`src/rtl/step_counter_pkg.sv`:
```
// Shared encodings for the parity step counter and its step calculator.
package step_counter_pkg;
    typedef enum logic [1:0] {
        MODE_EVEN_A = 2'b00,
        MODE_ODD_A  = 2'b01,
        MODE_FIXED  = 2'b10,
        MODE_UNIT   = 2'b11
    } mode_e;
endpackage

```
`src/rtl/step_calc.sv`:
```
// Combinational next-count calculator: picks a parity-dependent step and applies it
// up or down, flagging carry/borrow and optionally clamping at the range ends.
import step_counter_pkg::*;

module step_calc #(
    parameter int WIDTH  = 8,
    parameter int STEP_A = 2,
    parameter int STEP_B = 3
) (
    input  logic [WIDTH-1:0] i_dout,
    input  logic [1:0]       i_mode,
    input  logic             i_dir,
    input  logic             i_sat,
    output logic [WIDTH-1:0] o_next,
    output logic             o_ovf
);
    localparam logic [WIDTH:0] W_A = (WIDTH+1)'(STEP_A);
    localparam logic [WIDTH:0] W_B = (WIDTH+1)'(STEP_B);

    logic [WIDTH:0] w_step;
    logic [WIDTH:0] w_sum;
    logic           w_odd;

    assign w_odd = i_dout[0];

    always_comb begin
        w_step = W_A;
        case (mode_e'(i_mode))
            MODE_EVEN_A: w_step = w_odd ? W_B : W_A;
            MODE_ODD_A:  w_step = w_odd ? W_A : W_B;
            MODE_FIXED:  w_step = W_A;
            MODE_UNIT:   w_step = (WIDTH+1)'(1);
            default:     w_step = W_A;
        endcase
    end

    // The extra top bit is the carry going up and the borrow going down.
    always_comb begin
        w_sum  = i_dir ? ({1'b0, i_dout} - w_step) : ({1'b0, i_dout} + w_step);
        o_ovf  = w_sum[WIDTH];
        o_next = w_sum[WIDTH-1:0];
        if (o_ovf && i_sat)
            o_next = i_dir ? '0 : '1;
    end
endmodule

```
`src/rtl/parity_step_counter.sv`:
```
// Step counter with parity-selected step sizes, up/down, wrap/saturate and
// overflow pulse/sticky flags. Holds the registers and load/enable priority.
import step_counter_pkg::*;

module parity_step_counter #(
    parameter int WIDTH  = 8,
    parameter int STEP_A = 2,
    parameter int STEP_B = 3
) (
    input  logic             clk,
    input  logic             rst,
    input  logic             i_en,
    input  logic             i_load,
    input  logic [WIDTH-1:0] i_din,
    input  logic [1:0]       i_mode,
    input  logic             i_dir,
    input  logic             i_sat,
    input  logic             i_clr_ovf,
    output logic [WIDTH-1:0] o_dout,
    output logic             o_ovf_pulse,
    output logic             o_ovf_sticky,
    output logic             o_at_limit
);
    localparam longint MAXV = (64'd1 << WIDTH) - 1;

    if (STEP_A < 1 || longint'(STEP_A) > MAXV) begin : g_bad_step_a
        $error("STEP_A out of range 1..MAXV");
    end
    if (STEP_B < 1 || longint'(STEP_B) > MAXV) begin : g_bad_step_b
        $error("STEP_B out of range 1..MAXV");
    end

    logic [WIDTH-1:0] r_dout;
    logic             r_ovf_pulse;
    logic             r_ovf_sticky;
    logic [WIDTH-1:0] w_next;
    logic             w_ovf;
    logic             w_step_ovf;

    step_calc #(.WIDTH(WIDTH), .STEP_A(STEP_A), .STEP_B(STEP_B)) u_calc (
        .i_dout (r_dout),
        .i_mode (i_mode),
        .i_dir  (i_dir),
        .i_sat  (i_sat),
        .o_next (w_next),
        .o_ovf  (w_ovf)
    );

    // Only an enabled, non-load step can raise the overflow flags.
    assign w_step_ovf = i_en && !i_load && w_ovf;

    always_ff @(posedge clk) begin
        if (rst) begin
            r_dout       <= '0;
            r_ovf_pulse  <= 1'b0;
            r_ovf_sticky <= 1'b0;
        end else begin
            if (i_load)
                r_dout <= i_din;
            else if (i_en)
                r_dout <= w_next;
            r_ovf_pulse <= w_step_ovf;
            // Set beats clear when both land on the same edge.
            if (w_step_ovf)
                r_ovf_sticky <= 1'b1;
            else if (i_clr_ovf)
                r_ovf_sticky <= 1'b0;
        end
    end

    assign o_dout       = r_dout;
    assign o_ovf_pulse  = r_ovf_pulse;
    assign o_ovf_sticky = r_ovf_sticky;
    assign o_at_limit   = i_dir ? (r_dout == '0) : (r_dout == '1);
endmodule

```
`config.mk`:
```
export PLATFORM = ihp-sg13g2
export DESIGN_NAME = parity_step_counter
export DESIGN_NICKNAME = d
export VERILOG_FILES = /design/src/rtl/step_counter_pkg.sv /design/src/rtl/step_calc.sv /design/src/rtl/parity_step_counter.sv
export SDC_FILE = /design/constraint.sdc
export NUM_CORES = 1
export LEC_CHECK = 0
export ABC_AREA = 1
export BUFFER_PORTS_ARGS = -buffer_cell sg13g2_buf_2
export CAP_MARGIN = 20
export CELL_PAD_IN_SITES_DETAIL_PLACEMENT = 1
export CELL_PAD_IN_SITES_GLOBAL_PLACEMENT = 1
export CORE_UTILIZATION = 41
export DETAILED_ROUTE_END_ITERATION = 6
export PLACE_DENSITY_LB_ADDON = 0.08
export SLEW_MARGIN = 10
export SYNTH_ARGS = -nofsm -noshare
export SYNTH_HDL_FRONTEND = slang
export SYNTH_SLANG_ARGS = --single-unit
```
`constraint.sdc`:
```
create_clock -name clk -period 1.65 [get_ports clk]
set_clock_uncertainty 0.05 [all_clocks]
set_input_delay 0.2475 -clock clk [delete_from_list [all_inputs] [get_ports clk]]
set_output_delay 0.2475 -clock clk [all_outputs]
set_load 0.1 [all_outputs]
```
==> results of run 1 <==
[worst max-delay path: stages (launching register included)]
cell and delay, ns:
dfrbpq_2 0.24, inv_4 0.04, nand2_2 0.04, nand4_1 0.16
nand3_1 0.13, buf_1 0.09, buf_1 0.07, buf_1 0.07
buf_1 0.07, buf_1 0.07, buf_1 0.06, buf_1 0.06
nor2b_2 0.10, xnor2_1 0.11, nand2_2 0.07, nand3_1 0.06
nand2_2 0.06, a21oi_2 0.05
[sequential cells by signal, summed over array words and instances (netlist names)]
signal,flops
o_dout,8
o_ovf_sticky,1
o_ovf_pulse,1
[cell usage after synthesis, drive strengths merged]
master,number,share of area
or2,1,0.0048
nor2,10,0.038
nand3b,1,0.0067
nand4,5,0.029
dlygate4sd1,1,0.0077
nand3,18,0.087
o21ai,4,0.019
tiehi,1,0.0038
dfrbpq,10,0.26
nor2b,3,0.016
nor4,1,0.0058
a21oi,20,0.12
nand2,44,0.19
buf,4,0.040
xor2,6,0.046
inv,24,0.082
xnor2,3,0.023
nor3,3,0.014
[power by group]
group	internal (uW)	switching, uW
sequential	352	21.5
combinational	120	242
clock	43.1	56.4
total	516	320
[placed cells by master (no fill, tap or decap)]
| master | instances |
|---|---|
| or2_1 | 1 |
| o21ai_1 | 4 |
| buf_2 | 30 |
| buf_1 | 27 |
| inv_2 | 1 |
| nor2b_2 | 2 |
| buf_4 | 2 |
| nand2_1 | 28 |
| nor3_1 | 3 |
| nand4_1 | 5 |
| nor2b_1 | 1 |
| a21oi_1 | 9 |
| nand3_1 | 18 |
| nor2_1 | 10 |
| xnor2_1 | 3 |
| a21oi_2 | 11 |
| dfrbpq_2 | 1 |
| nand3b_1 | 1 |
| nor4_1 | 1 |
| nand2_2 | 16 |
| tiehi | 10 |
| inv_1 | 19 |
| dfrbpq_1 | 9 |
| xor2_1 | 6 |
| inv_4 | 4 |
[layout make-up]
class / count / area share
repair buffers: 55 / 0.194
clock buffers: 4 / 0.0144
inverters: 24 / 0.0646
tie cells: 10 / 0.0304
flip-flops and latches: 10 / 0.206
multi-input cells: 119 / 0.490
[logic make-up (layout without fill, tap and decap cells)]
kind of cell | after synthesis | count (layout)
AOI/OAI and AO/OA | 24 | 24
other | 1 | 10
xor gates and xnor gates | 9 | 9
and+or+nand+nor | 86 | 86
DFF | 10 | 10
buffers and inverters | 29 | 83
[path summary, 6_finish.rpt]
check,from,cells past startpoint,to
max,o_dout[0]$_SDFFE_PP0P_,17,o_dout[1]$_SDFFE_PP0P_
min reg2reg,o_ovf_sticky$_SDFFE_PP0P_,2,o_ovf_sticky$_SDFFE_PP0P_
min,i_en,3,o_ovf_pulse$_SDFF_PP0_
max reg2reg,o_dout[0]$_SDFFE_PP0P_,17,o_dout[1]$_SDFFE_PP0P_
[timing repair]
item / CTS / global route
hold buffers: 0 / 0
setup buffers: 1 / 16
pin swaps: 2 / 5
hold endpoints to repair: 0 / 0
gates resized for setup: 2 / 4
endpoints found under the setup margin: 8 / 8
cloned: 0 / 0
[routing by layer]
metal / wire [um] / global-route usage / vias to the layer above
Metal5: 0 / 0 / -
Metal4: 170 / 0.00185 / 0
Metal3: 1950 / 0.0825 / 24
Metal2: 3090 / 0.188 / 553
Metal1: - / - / 632
[per-stage QoR]
stage / setup slack [ns] / hold slack (ns) / total power (uW) / instance area (um^2) / TNS (ns)
4_1_cts: 0.0351 / 0.209 / 807 / 2260 / 0
2_1_floorplan: 0.00682 / 0.308 / 623 / 1950 / 0
6_report: -0.0858 / 0.208 / 836 / 2390 / -0.368
3_5_place_dp: -0.154 / 0.241 / 704 / 2200 / -1.10
5_1_grt: -0.221 / 0.202 / 885 / 2390 / -1.72
3_3_place_gp: -0.0445 / 0.242 / 693 / 2200 / -0.244
==> impl_results.md, run 1 <==
- Syn Area/Cell: 11.9 um^2
- Area Overhead vs Synth: 26.4%
- Post-synthesis sequential area ratio: 0.260
- WS Path Type: flip-flop to flip-flop
- Placed cell count: 201
- Antenna Nets Post-Route: 0
- Post-DR vias/cell: 5.45
- Compound-gate portion of the synthesized area: 0.141
- Number of global-route vias before repair: 1222
- Detail Placement HPWL: 3.85 mm
- Drt drc: 0
- Status: finished with violations
- Worst-margin pin slew: 0.270 ns
- Setup ws final: -0.0858 ns
- Vias: 1209
- Worst EP required: 1.64 ns
- Share of cells above drive strength 1: 0.302
- Initial antenna violation count: 0
- Core Footprint: 0.00432 mm^2
- CTS tree: built
- Post-synthesis xor/xnor area fraction: 0.0692
- IO Port Bufs: 27
- Root buffer cell: buf_2
- Drt pass-1 iters: 4
- Rel. slew slack: 0.892
- GRT overflow: 0
- Kind of start point of the critical path: flip-flop
- HP Class: input pin to flip-flop
- Non-filler cells, final: 222
- Leak: 0.105 uW
- Max_cap viols: 0
- Reg area: 492 um^2
- Unrepaired setup endpoints after global routing: true
- Starting density of the core: 0.437
- Global-route wire length before repair: 7.60 mm
- Worst setup EP type: flip-flop
- CTS buffer count: 3
- DRT Wirelength: 5.21 mm
- Simple-Gate Fraction of Synth Area: 0.396
- GRT Util Overall: 0.0644
- Antenna cell count: 0
- IO Count: 28
- Pins over their fanout limit: 0
- Mapped cell area: 0.00189 mm^2
- CTS sink cnt: 10
- Die height: 103 um
- Row cnt: 17
- Failing checks: setup timing
- Peak VDD IR: 0.00392 V
- Final Slew Violations: 0
- Starting DRC count in detailed routing: 75
- Synth Instances: 159
- Die Width: 103 um
- Die area: 0.0106 mm^2
- Final core occ: 0.553
- Insertion delay to the later sink of the worst-skew pair: 0.17 ns
- CTS HTree Levels: 1
- Peak Freq: 576 MHz
- Yosys cell types: 24
- Largest family of logic cells by synthesized area: simple AND/OR/NAND/NOR gates
- Pwr Density: 350 mW/mm^2
- Flop2flop setup slack: -0.09 ns
- Final hold vios: 0
- Critical path peak fanout: 5
- Tcrit/Tclk final: 1.05
- Multi-input gate area in the final layout: 0.00117 mm^2
- Total Nets Final: 240
- Reg clk slew, reported paths: 0.07 ns
- Wirelength per Cell: 23.5 um
- CTS max path bufs: 2
- Fraction of synthesized area in multiplexers: 0
- Fill cells: 354
- Largest net degree at the start of global routing: 9
- GPL Wtd Cong: 0.512
- Tap cell instance count: 0
- Ys Warns: 1
- Register bit total from synthesis: 10
- Finish-stage setup viols: 8
- Critical Path AT: 1.73 ns
- Clock period minus worst slack: 1.74 ns
Power figures use the tool's default switching activity.
==> inputs of run 2 (changes only) <==
==> constraint.sdc (replaced) <==
create_clock -name clk -period 1.65 [get_ports clk]
set_clock_uncertainty 0.05 [all_clocks]
set_input_delay 0.2475 -clock clk [delete_from_list [all_inputs] [get_ports clk]]
set_output_delay 0.2475 -clock clk [all_outputs]
set_load 0.02 [all_outputs]
==> run 2 against run 1 <==
  * The flow now finishes without violations
  * Sequential share of layout area grew 0.58 points
  * Utilization fell by 1.5 points
  * Worst setup slack improved by 0.16 ns
  * First-iteration DRC count rose by 8.0%
  * Via count decreased by 5.5%
  * Global-route usage shrank 0.35 points
  * Flip-flop and latch count stayed put
  * Fmax rose by 10%
  * Non-clock buffer count shrank 6
  * Final cell count decreased by 3.2%
  * Clock-buffer cell count decreased by 1
  * Combinational power is 24% lower
  * Largest power group unchanged
==> impl_results.md, run 2 (synthesis gave the netlist of run 1 again) <==
- Reg clk slew, reported paths: 0.07 ns (about the same)
- Die height: 103 um (unchanged)
- Die Width: 103 um (unchanged)
- Total Nets Final: 234 (-2.5%)
- Most common cell after layout, fill and taps aside: buf_2
- Critical path peak fanout: 8 (+3)
- Core Footprint: 0.00432 mm^2 (unchanged)
- Worst EP required: 1.63 ns (about the same)
- Max_cap viols: 0 (unchanged)
- Final hold vios: 0 (unchanged)
- CP Cell Sequence: inv_4, nand2_2, nand4_1, nand3_1, a21oi_2, nor2b_2, nand2_2, nand2_2, nand3_1, nand2_1, nand2_2, nand3_1, buf_4, nand3_1, nand2_2, a21oi_2
- Initial antenna violation count: 0 (unchanged)
- Pwr Density: 318 mW/mm^2 (-9.2%)
- Peak VDD IR: 0.00405 V (+3.3%)
- Reg2Reg Depth: 16 (-1)
- CTS HTree Levels: 1 (unchanged)
- Tap cell instance count: 0 (unchanged)
- Antenna Nets Post-Route: 0 (unchanged)
- Wirelength per Cell: 20.9 um (-11%)
- Kind of start point of the critical path: flip-flop
- Flop2flop setup slack: 0.08 ns (+0.16 ns)
- Insertion delay to the later sink of the worst-skew pair: 0.17 ns (about the same)
- Leak: 0.110 uW (+4.6%)
- Most used cell, CP: nand2_2
- Worst Hold Depth: 3 (unchanged)
- GRT Util Overall: 0.0609 (-0.00355)
- Worst path slowest cell: dfrbpq_2
- Final Slew Violations: 0 (unchanged)
- CTS buffer count: 3 (unchanged)
- Routed wl Metal4: 90 um (-47%)
- Most frequent cells in the layout: buf_2 (32), nand2_1 (30), inv_1 (19), buf_1 (19), nand3_1 (18)
- Reg area: 492 um^2 (unchanged)
- Starting DRC count in detailed routing: 81 (+8.0%)
- Area Overhead vs Synth: 23.0%
- DRT Wirelength: 4.50 mm (-14%)
- Multi-input gate area in the final layout: 0.00116 mm^2 (-0.93%)
- Drt pass-1 iters: 4 (unchanged)
- IO Port Bufs: 27 (unchanged)
- Finish-stage setup viols: 0 (-8)
- Root buffer cell: buf_2
- Routed wl Metal3: 1.80 mm (-7.7%)
- CTS sink cnt: 10 (unchanged)
- Critical Path AT: 1.55 ns (-0.18 ns)
- Fill cells: 352 (-0.56%)
- HP Class: input pin to flip-flop
- Antenna cell count: 0 (unchanged)
- Clock period minus worst slack: 1.57 ns (-0.164 ns)
- Largest register FFs: 8 (unchanged)
- Vias: 1143 (-5.5%)
- Worst path max stage delay: 0.23 ns (about the same)
- Drt drc: 0 (unchanged)
- Number of global-route vias before repair: 1218 (-0.33%)
- Detail Placement HPWL: 3.69 mm (-4.3%)
- Peak Freq: 636 MHz (+10%)
- Status: finished, final reports clean
- WL Metal2: 2.62 mm (-15%)
- Overall power: 738 uW (-12%)
- WS Path Type: flip-flop to flip-flop
- Worst setup EP type: flip-flop
- Starting density of the core: 0.437 (unchanged)
- Die area: 0.0106 mm^2 (unchanged)
- CTS max path bufs: 2 (unchanged)
- Share of cells above drive strength 1: 0.302 (+0.000524)
- Largest net degree at the start of global routing: 9 (unchanged)
- Row cnt: 17 (unchanged)
- Pins over their fanout limit: 0 (unchanged)
- GPL Wtd Cong: 0.514 (+0.55%)
- CTS tree: built
- GRT overflow: 0 (unchanged)
- Global-route wire length before repair: 7.24 mm (-4.8%)
- Worst-margin pin slew: 0.274 ns (+0.00460 ns)
- Rel. slew slack: 0.891 (-0.00183)
- Tcrit/Tclk final: 0.953 (-0.0995)
- Post-DR vias/cell: 5.32 (-2.4%)
- TNS Setup: 0 ns (+0.368 ns)
- IO Count: 28 (unchanged)
- Unrepaired setup endpoints after global routing: true
[run 2: cell types whose count changed in the layout (fill, tap and decap cells not counted), sizes merged]
cell,delta
buf,-7
[run 2: layout make-up]
class,instances,area share
multi-input combinational,119,0.500
sequential,10,0.212
timing repair buffer,49,0.179
inverter,24,0.0665
tie,10,0.0313
clock buffer,3,0.0117
[run 2: per-stage QoR]
stage                util  std cells  hold slack [ns]  area [um^2]  setup slack, ns
detailed placement  0.508        202            0.242         2200           -0.128
floorplan               -        168            0.286         1950            0.197
global route        0.537        215            0.210         2320          -0.0596
global placement    0.508        202            0.239         2200          -0.0506
finish              0.537        215            0.208         2320           0.0783
CTS                 0.518        206            0.208         2240           0.0195
[run 2: path summary, 6_finish.rpt]
path | from | to
max | o_dout[0]$_SDFFE_PP0P_ | o_dout[5]$_SDFFE_PP0P_
min | i_clr_ovf | o_ovf_sticky$_SDFFE_PP0P_
max reg2reg | o_dout[0]$_SDFFE_PP0P_ | o_dout[5]$_SDFFE_PP0P_
min reg2reg | o_ovf_sticky$_SDFFE_PP0P_ | o_ovf_sticky$_SDFFE_PP0P_
[run 2: where the power goes]
part / switching [uW] / internal [uW] / total (uW)
sequential: 19.8 / 353 / 372
clock: 52.9 / 36.3 / 89.3
combinational: 162 / 114 / 276
total: 235 / 503 / 738
[run 2: repair_timing]
item,4_1_cts,5_1_grt
gates resized for setup,0,5
pin swaps,1,13
endpoints found under the setup margin,8,8
hold buffers,0,0
setup buffers,1,9
[run 2: layer usage]
metal / part of all wire / global-route usage / vias up
Metal1: - / - / 620
Metal2: 0.58 / 0.174 / 504
Metal3: 0.40 / 0.0822 / 19
Metal4: 0.020 / 0 / 0
Metal5: 0 / 0 / -
[run 2: worst max-delay path: cells and delay by family (launching register included)]
family                 cells  cell delay (ns)
AND/OR/NAND/NOR           12             0.86
flip-flops                 1             0.23
buffers and inverters      2             0.15
AO/OA/AOI/OAI              2             0.14
